[src/rtl/k054000_seq.sv]
// rtl/k054000_seq.sv - CPU sequencer sharing one k054000_unit across AXES axes; optional early exit via K054000_SEQ_EARLY_EXIT_EN
module k054000_seq #(
  parameter int AXES = 3
) (
  input  logic        CLK,
  input  logic        nRES,
  input  logic [4:0]  ADDR,
  input  logic [7:0]  DIN,
  input  logic        nWR,
  output logic [7:0]  DOUT,
  output logic        BUSY,
  output logic        DONE,
  output logic        RESULT,
  output logic [23:0] U_VAL_A,
  output logic [23:0] U_VAL_B,
  output logic [7:0]  U_VAL_C,
  output logic [7:0]  U_VAL_D,
  output logic [7:0]  U_VAL_E,
  input  logic        U_RESULT
);

  localparam logic [1:0] LAST_AXIS = 2'(AXES - 1);
  localparam logic [2:0] NUM_AXES  = 3'(AXES);

  typedef enum logic [1:0] {IDLE, LOAD, EVAL} state_t;

  state_t      state, state_nxt;
  logic [23:0] a_r [0:2];
  logic [23:0] b_r [0:2];
  logic [7:0]  c_r [0:2];
  logic [7:0]  d_r [0:2];
  logic [7:0]  e_r [0:2];
  logic [1:0]  sel_axis;
  logic [3:0]  sel_off;
  logic        sel_ok;
  logic        wr_op, wr_start;
  logic        valid, acc;
  logic [1:0]  axis;
  logic        do_load, do_eval, do_step, do_finish;
  logic        early;

  // A separated axis settles the combined result, so later axes can be skipped
  always_comb begin
`ifdef K054000_SEQ_EARLY_EXIT_EN
    early = U_RESULT;
`else
    early = 1'b0;
`endif
  end

  // Address decode: three 9-byte axis windows, unimplemented axes masked off
  always_comb begin
    sel_axis = 2'd0;
    sel_off  = 4'd0;
    sel_ok   = 1'b0;
    if (ADDR < 5'd9) begin
      sel_axis = 2'd0;
      sel_off  = ADDR[3:0];
      sel_ok   = 1'b1;
    end else if (ADDR < 5'd18) begin
      sel_axis = 2'd1;
      sel_off  = 4'(ADDR - 5'd9);
      sel_ok   = 1'b1;
    end else if (ADDR < 5'd27) begin
      sel_axis = 2'd2;
      sel_off  = 4'(ADDR - 5'd18);
      sel_ok   = 1'b1;
    end
    if ({1'b0, sel_axis} >= NUM_AXES) sel_ok = 1'b0;
  end

  assign wr_op    = !nWR && sel_ok;
  assign wr_start = !nWR && (ADDR == 5'h1F);
  assign BUSY     = (state != IDLE);

  // Combinational read mux
  always_comb begin
    DOUT = 8'h00;
    if (ADDR == 5'h1F) begin
      DOUT = {5'b0, valid, BUSY, RESULT};
    end else if (sel_ok) begin
      case (sel_off)
        4'd0:    DOUT = a_r[sel_axis][7:0];
        4'd1:    DOUT = a_r[sel_axis][15:8];
        4'd2:    DOUT = a_r[sel_axis][23:16];
        4'd3:    DOUT = b_r[sel_axis][7:0];
        4'd4:    DOUT = b_r[sel_axis][15:8];
        4'd5:    DOUT = b_r[sel_axis][23:16];
        4'd6:    DOUT = c_r[sel_axis];
        4'd7:    DOUT = d_r[sel_axis];
        4'd8:    DOUT = e_r[sel_axis];
        default: DOUT = 8'h00;
      endcase
    end
  end

  // Next-state: START restarts, operand write aborts, else LOAD/EVAL alternate
  always_comb begin
    state_nxt = state;
    do_load   = 1'b0;
    do_eval   = 1'b0;
    do_step   = 1'b0;
    do_finish = 1'b0;
    if (wr_start) begin
      state_nxt = LOAD;
    end else if (wr_op && state != IDLE) begin
      state_nxt = IDLE;
    end else begin
      case (state)
        LOAD: begin
          do_load   = 1'b1;
          state_nxt = EVAL;
        end
        EVAL: begin
          do_eval = 1'b1;
          if (axis == LAST_AXIS || early) begin
            do_finish = 1'b1;
            state_nxt = IDLE;
          end else begin
            do_step   = 1'b1;
            state_nxt = LOAD;
          end
        end
        default: ;
      endcase
    end
  end

  // State register
  always_ff @(posedge CLK or negedge nRES) begin
    if (!nRES) state <= IDLE;
    else       state <= state_nxt;
  end

  // Accumulator, axis counter and CPU-visible status
  always_ff @(posedge CLK or negedge nRES) begin
    if (!nRES) begin
      acc    <= 1'b0;
      axis   <= 2'd0;
      valid  <= 1'b0;
      DONE   <= 1'b0;
      RESULT <= 1'b0;
    end else begin
      DONE <= do_finish;
      if (wr_start) begin
        acc   <= 1'b0;
        axis  <= 2'd0;
        valid <= 1'b0;
      end else begin
        if (wr_op)     valid <= 1'b0;
        if (do_eval)   acc   <= acc | U_RESULT;
        if (do_step)   axis  <= axis + 2'd1;
        if (do_finish) begin
          RESULT <= acc | U_RESULT;
          valid  <= 1'b1;
        end
      end
    end
  end

  // Present the current axis operands to the shared unit
  always_ff @(posedge CLK or negedge nRES) begin
    if (!nRES) begin
      U_VAL_A <= '0;
      U_VAL_B <= '0;
      U_VAL_C <= '0;
      U_VAL_D <= '0;
      U_VAL_E <= '0;
    end else if (do_load) begin
      U_VAL_A <= a_r[axis];
      U_VAL_B <= b_r[axis];
      U_VAL_C <= c_r[axis];
      U_VAL_D <= d_r[axis];
      U_VAL_E <= e_r[axis];
    end
  end

  // Operand register file, byte-wide CPU writes
  always_ff @(posedge CLK or negedge nRES) begin
    if (!nRES) begin
      for (int i = 0; i < 3; i++) begin
        a_r[i] <= '0;
        b_r[i] <= '0;
        c_r[i] <= '0;
        d_r[i] <= '0;
        e_r[i] <= '0;
      end
    end else if (wr_op) begin
      case (sel_off)
        4'd0:    a_r[sel_axis][7:0]   <= DIN;
        4'd1:    a_r[sel_axis][15:8]  <= DIN;
        4'd2:    a_r[sel_axis][23:16] <= DIN;
        4'd3:    b_r[sel_axis][7:0]   <= DIN;
        4'd4:    b_r[sel_axis][15:8]  <= DIN;
        4'd5:    b_r[sel_axis][23:16] <= DIN;
        4'd6:    c_r[sel_axis]        <= DIN;
        4'd7:    d_r[sel_axis]        <= DIN;
        4'd8:    e_r[sel_axis]        <= DIN;
        default: ;
      endcase
    end
  end

endmodule

[config.mk]
export PLATFORM = ihp-sg13g2
export DESIGN_NAME = k054000_seq
export DESIGN_NICKNAME = d
export VERILOG_FILES = /design/src/rtl/k054000_seq.sv
export SDC_FILE = /design/constraint.sdc
export NUM_CORES = 1
export LEC_CHECK = 0
export BUFFER_PORTS_ARGS = -buffer_cell sg13g2_buf_4
export CORE_MARGIN = 17
export CORE_UTILIZATION = 55
export DETAILED_ROUTE_END_ITERATION = 6
export HOLD_SLACK_MARGIN = 0.06
export PLACE_DENSITY = 0.8
export SYNTH_ARGS = -nofsm -noshare
export SYNTH_HDL_FRONTEND = slang
export SYNTH_SLANG_ARGS = --single-unit
[constraint.sdc]
create_clock -name CLK -period 3.3 [get_ports CLK]
set_input_delay 0.165 -clock CLK [delete_from_list [all_inputs] [get_ports CLK]]
set_output_delay 0.165 -clock CLK [all_outputs]
set_load 0.01 [all_outputs]
==> qor.yml, run 1 <==
detailed_routing:
  wl_metal3_um: 31100
  viasPerCell: 7.58
  drt-metal2-wl_um: 29000
  drtPass1Iterations: 5
  drt_iter0_markers: 1167
  vias: 13000
  post_drt_wl_per_cell_um: 39.0
  drc: 0
  wirelength_um: 66800
  ant_nets: 0
  wl_metal4_um: 6200
yosys:
  netlist_area_mm2: 0.0287
  ys_ff_latch: 296
  synth_area_per_cell_um2: 18.9
  synth_top_cell_area_share: 0.506
  synth_nets: 1531
  seq_area_frac_synth: 0.506
  synth_cells: 1514
  synthTopCellsByArea: "dfrbpq_1 51%, mux2_1 18%, o21ai_1 4.0%, a21oi_1 3.7%, nand2_1 2.5%"
  synthFlopType: "dfrbpq_1"
  yosysWarningCount: 1
  synth_area_leader_cell: "dfrbpq_1"
  synth_cell_types: 36
final_layout:
  syn_to_final_growth_pct: 12.0
  nets: 1730
  multi_input_comb_area_mm2: 0.0123
  n_antenna_cell: 0
  layout.area.seq_mm2: 0.0145
  final_area_mm2: 0.0321
  fillers: 2339
  drive_above_1_share: 0.0968
die:
  taps: 0
  initial_core_util: 0.565
  core_mm2: 0.0507
  chipHeight_um: 262
  die_w_um: 262
  rows: 59
  die_area_mm2: 0.0688
  io_pins: 100
clocking:
  cts-buffers-inserted: 46
  cts_resized: 0
  cts_tree: "done"
  clk_latency_ns: 0.31
  htree_levels: 3
  root_buffer: "buf_8"
  cts.path.max_buffers: 3
  cts.sinks: 296
  cts.reportedPaths.clkPinSlew_ns: 0.02
timing:
  worst_slack_ns: 0.744
  drv_fanout: 0
  grt_setup_unrepaired: "false"
  max_freq_mhz: 391
  hold_violations: 0
  maxSlewViolCount: 0
  min_period_ns: 2.56
  clock_skew_ns: 0.00798
  period_share: 0.775
  slew_headroom: 0.712
  worst_pin_slew_ns: 0.722
  setup_viol: 0
  setup_tns_ns: 0
setup_path:
  r2r_cells: 9
  start_kind: "input port"
  cp_data_arrival_time_ns: 2.39
  rr_endpoint: "U_VAL_A[13]"
  r2r_setup_slack_ns: 1.52
  rr_startpoint: "axis[1]"
  path_max_fanout: 8
  path_class: "input port to output port"
  worstSetupEndpointType: "output port"
  cp.required_ns: 3.13
min_path:
  holdPathStages: 3
  hold_class: "input port to register"
  holdPathEnd: "axis[0]"
  hp-start: "nWR"
global_route:
  grt_pass1_vias: 12700
  grt_start_max_net_pins: 9
  grt_overflow: 0
  grt_pass1_wl_um: 98700
  track_usage: 0.125
  antenna_found_initial: 0
place:
  placement.io_buffers: 99
  preCtsSetupSlack_ns: 0.791
  place_area_mm2: 0.0300
  place_hpwl_um: 51600
  place_congestion: 0.607
power:
  p_leak_nw: 1410
  power_per_cell_area_mw_per_mm2: 345
  irDropWorstVdd_uv: 6800
  power_w: 0.0111
run:
  maxCapViolations: 0
outcome:
  outcome: "completed"
[flip-flops by register name (all words and copies together), names as in the netlist, 8 cells and up]
signal / flops
U_VAL_B: 24
e_r: 24
U_VAL_E: 8
c_r: 24
U_VAL_D: 8
a_r: 72
d_r: 24
b_r: 72
U_VAL_A: 24
U_VAL_C: 8
[per-layer routing]
metal | track usage | vias to the layer above | part of all wire
Metal1 | - | 6029 | -
Metal2 | 0.284 | 6142 | 0.43
Metal3 | 0.207 | 764 | 0.47
Metal4 | 0.0156 | 59 | 0.093
Metal5 | 0.000650 | - | 0.0076
[stage by stage]
step,hold slack (ns),cells,util
after floorplan,0.262,1514,-
after global placement,0.292,1658,0.590
after detailed placement,0.296,1658,0.590
after CTS,0.0629,1713,0.632
after global routing,0.0663,1714,0.632
final,0.0822,1714,0.632
[worst max path at each step]
stage                     slack, ns  endpoint    start  cells past startpoint
after floorplan                1.77   DOUT[2]  ADDR[1]                     11
after global placement         0.85   DOUT[2]  ADDR[1]                     12
final                          0.74   DOUT[2]  ADDR[1]                     13
after detailed placement       0.79   DOUT[2]  ADDR[1]                     13
after CTS                      0.79   DOUT[2]  ADDR[1]                     13
after global routing           0.57   DOUT[2]  ADDR[1]                     13
[report_power, final]
| part | switching (W) | internal, W | total [W] |
|---|---|---|---|
| Clock | 0.00104 | 0.00195 | 0.00300 |
| Combinational | 0.000820 | 0.000875 | 0.00170 |
| Sequential | 0.000483 | 0.00589 | 0.00637 |
[placed cells by master, fill, tap and decap left out, types with 2 or more instances in the layout]
cell type,n
nor2b_2,5
dlygate4sd3_1,7
nand3b_1,49
and2_1,23
buf_4,99
dfrbpq_1,296
mux2_1,289
nor4_1,10
inv_1,29
and4_1,4
or2_1,8
buf_16,40
nor2_2,7
nand2b_1,16
nand3_1,23
or4_1,2
buf_8,10
a21o_1,16
nor2b_1,55
a21oi_1,118
a221oi_1,31
nand2_1,97
buf_1,204
nor3_1,21
nand4_1,10
o21ai_1,126
nor2_1,47
a22oi_1,61
and3_1,3
xnor2_1,2
[Yosys cell counts (31+ instances only)]
master and count:
dfrbpq_1 296, nor2b_1 55, a221oi_1 31, buf_2 47
a21oi_1 118, o21ai_1 126, a22oi_1 61, buf_1 74
mux2_1 289, nand3b_1 49, nor2_1 47, nand2_1 97
[worst max-delay path: stages]
cell and delay [ns]:
buf_4 0.07, buf_1 0.16, buf_1 0.20, buf_1 0.20, nor2b_2 0.11, a22oi_1 0.25, nor2_2 0.17, buf_1 0.17
a221oi_1 0.28, nand4_1 0.16, a221oi_1 0.23, o21ai_1 0.12, buf_4 0.11
[layout make-up]
cell class / count / area share
timing repair buffer: 311 / 0.0952
sequential: 296 / 0.452
multi-input combinational: 1027 / 0.384
inverter: 31 / 0.00548
clock buffer: 49 / 0.0632
[kinds of logic (layout without fill, tap and decap cells)]
group	after synthesis	in the layout	synth area share
AO/OA/AOI/OAI	353	353	0.124
flip-flops	296	296	0.506
buffers and inverters	191	391	0.0635
AND/OR/NAND/NOR	383	383	0.123
XOR/XNOR	2	2	0.00101
multiplexers	289	289	0.183
[what timing repair did]
action	4_1_cts	5_1_grt
hold buffers	6	1
hold endpoints to repair	9	1
setup buffers	0	0
No activity file was read; power rests on OpenSTA's default activity.
==> run 2, diff against run 1 <==
Clock period 3.3 ns to 2.5 ns, I/O delays scaled along.
==> run 2 against run 1 <==
Compared with the run above:
- largest power group unchanged
- register-to-register slack worse by 0.63 ns
- hold slack gained 0.060 ns
- final cell count up 2.4%
- global-route usage grew 0.35 points
- first-iteration DRC count grew 9.9%
- sequential share of layout area is 0.52 points lower
- largest cell class unchanged
- non-clock buffer count up 41
- via count grew 1.2%
- critical endpoint is now DOUT[6]
- setup slack got worse by 0.48 ns
- critical path depth unchanged
- clock skew is 0.0011 ns higher
- sequential power up 32%
==> qor.yml, run 2 (same netlist as run 1, synthesis figures left out) <==
clocking:
  cts.sinks: 296  # unchanged
  cts-buffers-inserted: 46  # unchanged
  postCtsHoldBufs: 10  # was 6
  root_buffer: "buf_8"  # unchanged
  cts.reportedPaths.clkPinSlew_ns: 0.03  # was 0.02 ns
  clk_latency_ns: 0.31  # about the same
  cts_resized: 0  # unchanged
  cts_tree: "done"  # unchanged
  cts.path.max_buffers: 3  # unchanged
  post-cts-setup-buffer-count: 0  # unchanged
  htree_levels: 3  # unchanged
setup_path:
  cp_data_arrival_time_ns: 2.11  # was 2.39 ns
  path_common_cell: "buf_1"  # unchanged
  cp.required_ns: 2.38  # was 3.13 ns
  worstSetupEndpointType: "output port"  # unchanged
  crit_chain: "buf_4 > buf_1 > buf_1 > nor2_2 > a221oi_1 > buf_2 > buf_1 > buf_1 > a221oi_1 > a21oi_1 > a221oi_1 > o21ai_1 > buf_4"  # was buf_4 > buf_1 > buf_1 > buf_1 > nor2b_2 > a22oi_1 > nor2_2 > buf_1 > a221oi_1 > nand4_1 > a221oi_1 > o21ai_1 > buf_4
  crit_path_max_incr_delay_ns: 0.30  # was 0.28 ns
  path_class: "input port to output port"  # unchanged
  path_max_fanout: 8  # unchanged
  start_kind: "input port"  # unchanged
  cpMaxStageDelayCell: "a221oi_1"  # unchanged
detailed_routing:
  ant_nets: 0  # unchanged
  wirelength_um: 68200  # was 66,800 µm
  post_drt_wl_per_cell_um: 38.9  # was 39.0 µm
  drc: 0  # unchanged
  drtPass1Iterations: 5  # unchanged
  drt_iter0_markers: 1282  # was 1,167
  viasPerCell: 7.50  # was 7.58
  vias: 13200  # was 13,000
final_layout:
  layout_common_cells: "296 x dfrbpq_1, 289 x mux2_1, 221 x buf_1"  # was 296 x dfrbpq_1, 289 x mux2_1, 204 x buf_1
  syn_to_final_growth_pct: 13.3  # was 12.0%
  layout_commonest_cell: "dfrbpq_1"  # unchanged
  finalNonFillerCells: 1755  # was 1,714
  reg_top3: "a_r: 72 flops, b_r: 72 flops"  # unchanged
  nets: 1771  # was 1,730
  final_area_mm2: 0.0325  # was 0.0321 mm²
  n_antenna_cell: 0  # unchanged
  drive_above_1_share: 0.107  # was 0.0968
timing:
  grt_setup_unrepaired: "false"  # unchanged
  setup_tns_ns: 0  # unchanged
  hold_violations: 0  # unchanged
  clock_skew_ns: 0.00906  # was 0.00798 ns
  min_period_ns: 2.23
  setup_viol: 0  # unchanged
  maxSlewViolCount: 0  # unchanged
  max_freq_mhz: 447
  worst_pin_slew_ns: 0.611  # was 0.722 ns
  slew_headroom: 0.756  # was 0.712
  drv_fanout: 0  # unchanged
  period_share: 0.894
outcome:
  outcome: "completed"  # unchanged
global_route:
  grt_start_max_net_pins: 9  # unchanged
  grt_overflow: 0  # unchanged
  antenna_found_initial: 0  # unchanged
  grt_pass1_wl_um: 101000  # was 98,700 µm
  grt_pass1_vias: 12900  # was 12,700
  track_usage: 0.128  # was 0.125
power:
  p_leak_nw: 1390  # was 1410 nW
  irDropWorstVdd_uv: 9820  # was 6800 µV
  power_w: 0.0146  # was 0.0111 W
  power_per_cell_area_mw_per_mm2: 451  # was 345 mW/mm²
place:
  place_congestion: 0.585  # was 0.607
  place_area_mm2: 0.0303  # was 0.0300 mm²
  placement.io_buffers: 99  # unchanged
  dp_cells: 1696  # was 1,658
  place_hpwl_um: 53200  # was 51,600 µm
die:
  initial_core_util: 0.565  # unchanged
  die_w_um: 262  # unchanged
  die_area_mm2: 0.0688  # unchanged
  io_pins: 100  # unchanged
  core_mm2: 0.0507  # unchanged
  taps: 0  # unchanged
  rows: 59  # unchanged
  chipHeight_um: 262  # unchanged
min_path:
  hold_class: "input port to async pin"  # was input port to register
run:
  maxCapViolations: 0  # unchanged
-- run 2: per-layer routing --
metal / up-vias / wire (µm) / part of all wire / track usage
Metal5: - / 826 / 0.012 / 0.00120
Metal1: 6112 / - / - / -
Metal4: 93 / 6170 / 0.091 / 0.0112
Metal2: 6093 / 29700 / 0.44 / 0.297
Metal3: 856 / 31400 / 0.46 / 0.213
-- run 2: worst paths after layout --
kind | depth (start not counted) | slack (ns) | startpoint | to
setup / recovery | 13 | 0.27 | ADDR[3] | DOUT[6]
min in group CLK | 2 | 0.30 | U_VAL_C[7] | U_VAL_C[7]
hold reg to reg | 2 | 0.30 | U_VAL_C[7] | U_VAL_C[7]
hold / removal | 2 | 0.14 | nRES | U_VAL_B[20]
setup reg to reg | 6 | 0.89 | axis[1] | U_VAL_A[23]
max in group asynchronous | 5 | 1.55 | nRES | b_r[49]
-- run 2: where the power goes --
group | switching, W | internal [W]
combinational | 0.00110 | 0.00117
sequential | 0.000627 | 0.00778
clock | 0.00139 | 0.00258
total | 0.00312 | 0.0115
-- run 2: cell type report --
cell class,instances,area [µm²]
Multi-Input combinational cell,1027,12300
Timing Repair Buffer,352,3430
Clock buffer,49,2030
Inverter,31,176
Sequential cell,296,14500
Fill cell,2363,18300
-- run 2: worst max-delay path, delay by kind of cell --
family,cells,cell delay (ns)
buffers and inverters,7,1.07
and+or+nand+nor,1,0.11
AOI/OAI and AO/OA,5,0.80
-- run 2: through the flow --
stage          hold WS [ns]  utilization  setup slack, ns
5_1_grt               0.113        0.640            0.166
3_5_place_dp          0.295        0.597            0.367
2_1_floorplan         0.222            -             1.05
4_1_cts               0.115        0.640            0.361
3_3_place_gp          0.290        0.597            0.421
6_report              0.142        0.640            0.265
==> run 3, diff against run 2 <==
Settings changed: ABC_AREA from default to 1, CORE_MARGIN 17 to 24, CORE_UTILIZATION 55 to 35, PLACE_DENSITY 0.8 to 0.56.
==> run 3 against run 2 <==
Compared with the run above:
- global-route usage decreased by 3.9 points
- hold slack got worse by 0.015 ns
- die area up 60%
- largest cell class unchanged
- area after synthesis decreased by 1.5%
- clock-buffer cell count did not move
- total power rose by 21%
==> qor.yml, run 3 <==
outcome:
  outcome: "completed"  # unchanged
timing:
  grt_setup_unrepaired: "false"  # unchanged
  clock_skew_ns: 0.00623  # was 0.00906 ns
  min_period_ns: 2.31  # was 2.23 ns
  worst_pin_slew_ns: 0.508  # was 0.611 ns
  max_freq_mhz: 433  # was 447 MHz
  drv_fanout: 0  # unchanged
  hold_violations: 0  # unchanged
  slew_headroom: 0.798  # was 0.756
  setup_tns_ns: 0  # unchanged
  whs_ns: 0.127  # was 0.142 ns
  setup_viol: 0  # unchanged
  period_share: 0.925  # was 0.894
  maxSlewViolCount: 0  # unchanged
setup_path:
  cp-startpoint: "ADDR[1]"  # was ADDR[3]
  start_kind: "input port"  # unchanged
  cp.required_ns: 2.38  # about the same
  cp_data_arrival_time_ns: 2.19  # was 2.11 ns
  cp.buffers_inverters: 6  # was 7
  cpMaxStageDelayCell: "nand3_1"  # was a221oi_1
  crit_path_max_incr_delay_ns: 0.22  # was 0.30 ns
  path_max_fanout: 6  # was 8
  path_class: "input port to output port"  # unchanged
  worstSetupEndpointType: "output port"  # unchanged
  crit_family: "simple AND/OR/NAND/NOR gates"  # was buffers and inverters
  crit_chain: "buf_4 > nor2_2 > nand3_1 > nand2_2 > buf_1 > buf_1 > buf_1 > buf_1 > o21ai_1 > nand2_1 > nand3_1 > a21oi_1 > nor2_1 > nor2_1 > nor2_1 > buf_4"  # was buf_4 > buf_1 > buf_1 > nor2_2 > a221oi_1 > buf_2 > buf_1 > buf_1 > a221oi_1 > a21oi_1 > a221oi_1 > o21ai_1 > buf_4
  rr_startpoint: "axis[0]"  # was axis[1]
  path_common_cell: "buf_1"  # unchanged
power:
  p_leak_nw: 3080  # was 1390 nW
  power_per_cell_area_mw_per_mm2: 539  # was 451 mW/mm²
  irDropWorstVdd_uv: 18600  # was 9820 µV
detailed_routing:
  drt-metal2-wl_um: 37500  # was 29,700 µm
  wl_metal3_um: 36200  # was 31,400 µm
  drtPass1Iterations: 5  # unchanged
  post_drt_wl_per_cell_um: 35.2  # was 38.9 µm
  vias: 14400  # was 13,200
  ant_nets: 0  # unchanged
  drc: 0  # unchanged
  viasPerCell: 6.56  # was 7.50
  wirelength_um: 77100  # was 68,200 µm
  drt_iter0_markers: 895  # was 1,282
  wl_metal4_um: 3310  # was 6170 µm
yosys:
  synth_nets: 1921  # was 1,531
  synthTopCellsByArea: "dfrbpq_1 51%, o21ai_1 11%, nand2_1 9.6%, nor2_1 3.8%, a21oi_1 3.7%"  # was dfrbpq_1 51%, mux2_1 18%, o21ai_1 4.0%, a21oi_1 3.7%, nand2_1 2.5%
  synthFlopType: "dfrbpq_1"  # unchanged
  synth_most_common_cell: "nand2_1"  # was dfrbpq_1
  yosysWarningCount: 1  # unchanged
  synth_cells: 1904  # was 1,514
  netlist_area_mm2: 0.0282  # was 0.0287 mm²
  synth_top_cell_area_share: 0.514  # was 0.506
  synth_cell_types: 31  # was 36
  synth_area_leader_cell: "dfrbpq_1"  # unchanged
  synth_area_per_cell_um2: 14.8  # was 18.9 µm²
  synth_commonest_cells: "373 x nand2_1, 344 x o21ai_1, 296 x dfrbpq_1"  # was 296 x dfrbpq_1, 289 x mux2_1, 126 x o21ai_1
  seq_area_frac_synth: 0.514  # was 0.506
  ys_ff_latch: 296  # unchanged
final_layout:
  fillers: 4977  # was 2,363
  reg_top3: "a_r: 72 flops, b_r: 72 flops"  # unchanged
  n_antenna_cell: 0  # unchanged
  layout_common_cells: "372 x nand2_1, 344 x o21ai_1, 296 x dfrbpq_1"  # was 296 x dfrbpq_1, 289 x mux2_1, 221 x buf_1
  nets: 2208  # was 1,771
  final_area_mm2: 0.0328  # was 0.0325 mm²
  layout_commonest_cell: "nand2_1"  # was dfrbpq_1
  drive_above_1_share: 0.107  # about the same
  utilization: 0.413  # was 0.640
  syn_to_final_growth_pct: 16.2  # was 13.3%
global_route:
  grt.metal2_usage: 0.211  # was 0.297
  grt_pass1_wl_um: 113000  # was 101,000 µm
  antenna_found_initial: 0  # unchanged
  track_usage: 0.0896  # was 0.128
  use_metal3: 0.151  # was 0.213
  grt_pass1_vias: 14500  # was 12,900
  grt_overflow: 0  # unchanged
  grt_start_max_net_pins: 9  # unchanged
  grt.busiest_layer: "Metal2"  # unchanged
  grtUsagemetal4: 0.00321  # was 0.0112
clocking:
  htree_levels: 3  # unchanged
  cts_tree: "done"  # unchanged
  cts.sinks: 296  # unchanged
  cts-buffers-inserted: 46  # unchanged
  cts.path.max_buffers: 3  # unchanged
  cts.reportedPaths.clkPinSlew_ns: 0.03  # about the same
  root_buffer: "buf_16"  # was buf_8
  clk_latency_ns: 0.28  # was 0.31 ns
die:
  core_mm2: 0.0794  # was 0.0507 mm²
  rows: 74  # was 59
  initial_core_util: 0.356  # was 0.565
  io_pins: 100  # unchanged
  taps: 0  # unchanged
  die_area_mm2: 0.110  # was 0.0688 mm²
  chipHeight_um: 332  # was 262 µm
  die_w_um: 332  # was 262 µm
run:
  maxCapViolations: 0  # unchanged
min_path:
  hp-start: "nWR"
  hold_class: "input port to register"  # was input port to async pin
place:
  place_area_mm2: 0.0304  # was 0.0303 mm²
  place_hpwl_um: 61300  # was 53,200 µm
  placement.io_buffers: 99  # unchanged
  place_congestion: 0.530  # was 0.585
-- run 3: cells by family after synthesis --
kind of cell / count (synthesis) / synth area share
AOI/OAI and AO/OA: 530 / 0.176
muxes: 34 / 0.0219
DFF: 296 / 0.514
and+or+nand+nor: 751 / 0.213
buffers and inverters: 293 / 0.0755
-- run 3: metal layers --
layer / part of all wire / vias up
Metal1: - / 7091
Metal2: 0.49 / 6871
Metal3: 0.47 / 410
Metal4: 0.043 / 6
Metal5: 0.0010 / -
-- run 3: final cells by class --
type | count | area (µm²) | share of cell area
clock buffer | 49 | 2220 | 0.0678
timing repair buffer | 365 | 3540 | 0.108
inverter | 167 | 947 | 0.0289
sequential | 296 | 14500 | 0.442
multi-input combinational | 1315 | 11600 | 0.353
-- run 3: worst register-to-register path, stage by stage, from the launching register on --
cell and delay, ns:
dfrbpq_1 0.31, nor2_1 0.34, buf_1 0.25, buf_1 0.24
buf_1 0.22, a22oi_1 0.17, a21oi_1 0.10
-- run 3: final timing paths --
check                              end  slack (ns)  cells after the start
max                            DOUT[5]        0.19                     16
min                            b_r[15]        0.13                      4
max reg2reg                U_VAL_A[23]        0.75                      6
min reg2reg                    d_r[17]        0.29                      2
max in group asynchronous      b_r[17]        1.48                      5
min in group asynchronous   U_VAL_C[1]        0.24                      2
-- run 3: timing repair --
| item | CTS | global route |
|---|---|---|
| endpoints found under the setup margin | 0 | 5 |
| hold buffers | 9 | 0 |
| resized for setup | 0 | 2 |
| setup buffers | 0 | 0 |
| endpoints found under the hold margin | 15 | 0 |
-- run 3: power by group --
group          internal (W)  total (W)  switching, W
clock network       0.00285    0.00434       0.00149
registers           0.00863    0.00935      0.000723
logic               0.00170    0.00400       0.00230
total                0.0132     0.0177       0.00451
-- run 3: stage by stage --
stage / setup WS (ns) / instances / power [W]
3_3_place_gp: 0.185 / 2134 / 0.0134
2_1_floorplan: 0.885 / 1904 / 0.0114
3_5_place_dp: 0.153 / 2134 / 0.0134
4_1_cts: 0.150 / 2192 / 0.0178
6_report: 0.188 / 2192 / 0.0177
5_1_grt: 0.00436 / 2192 / 0.0185
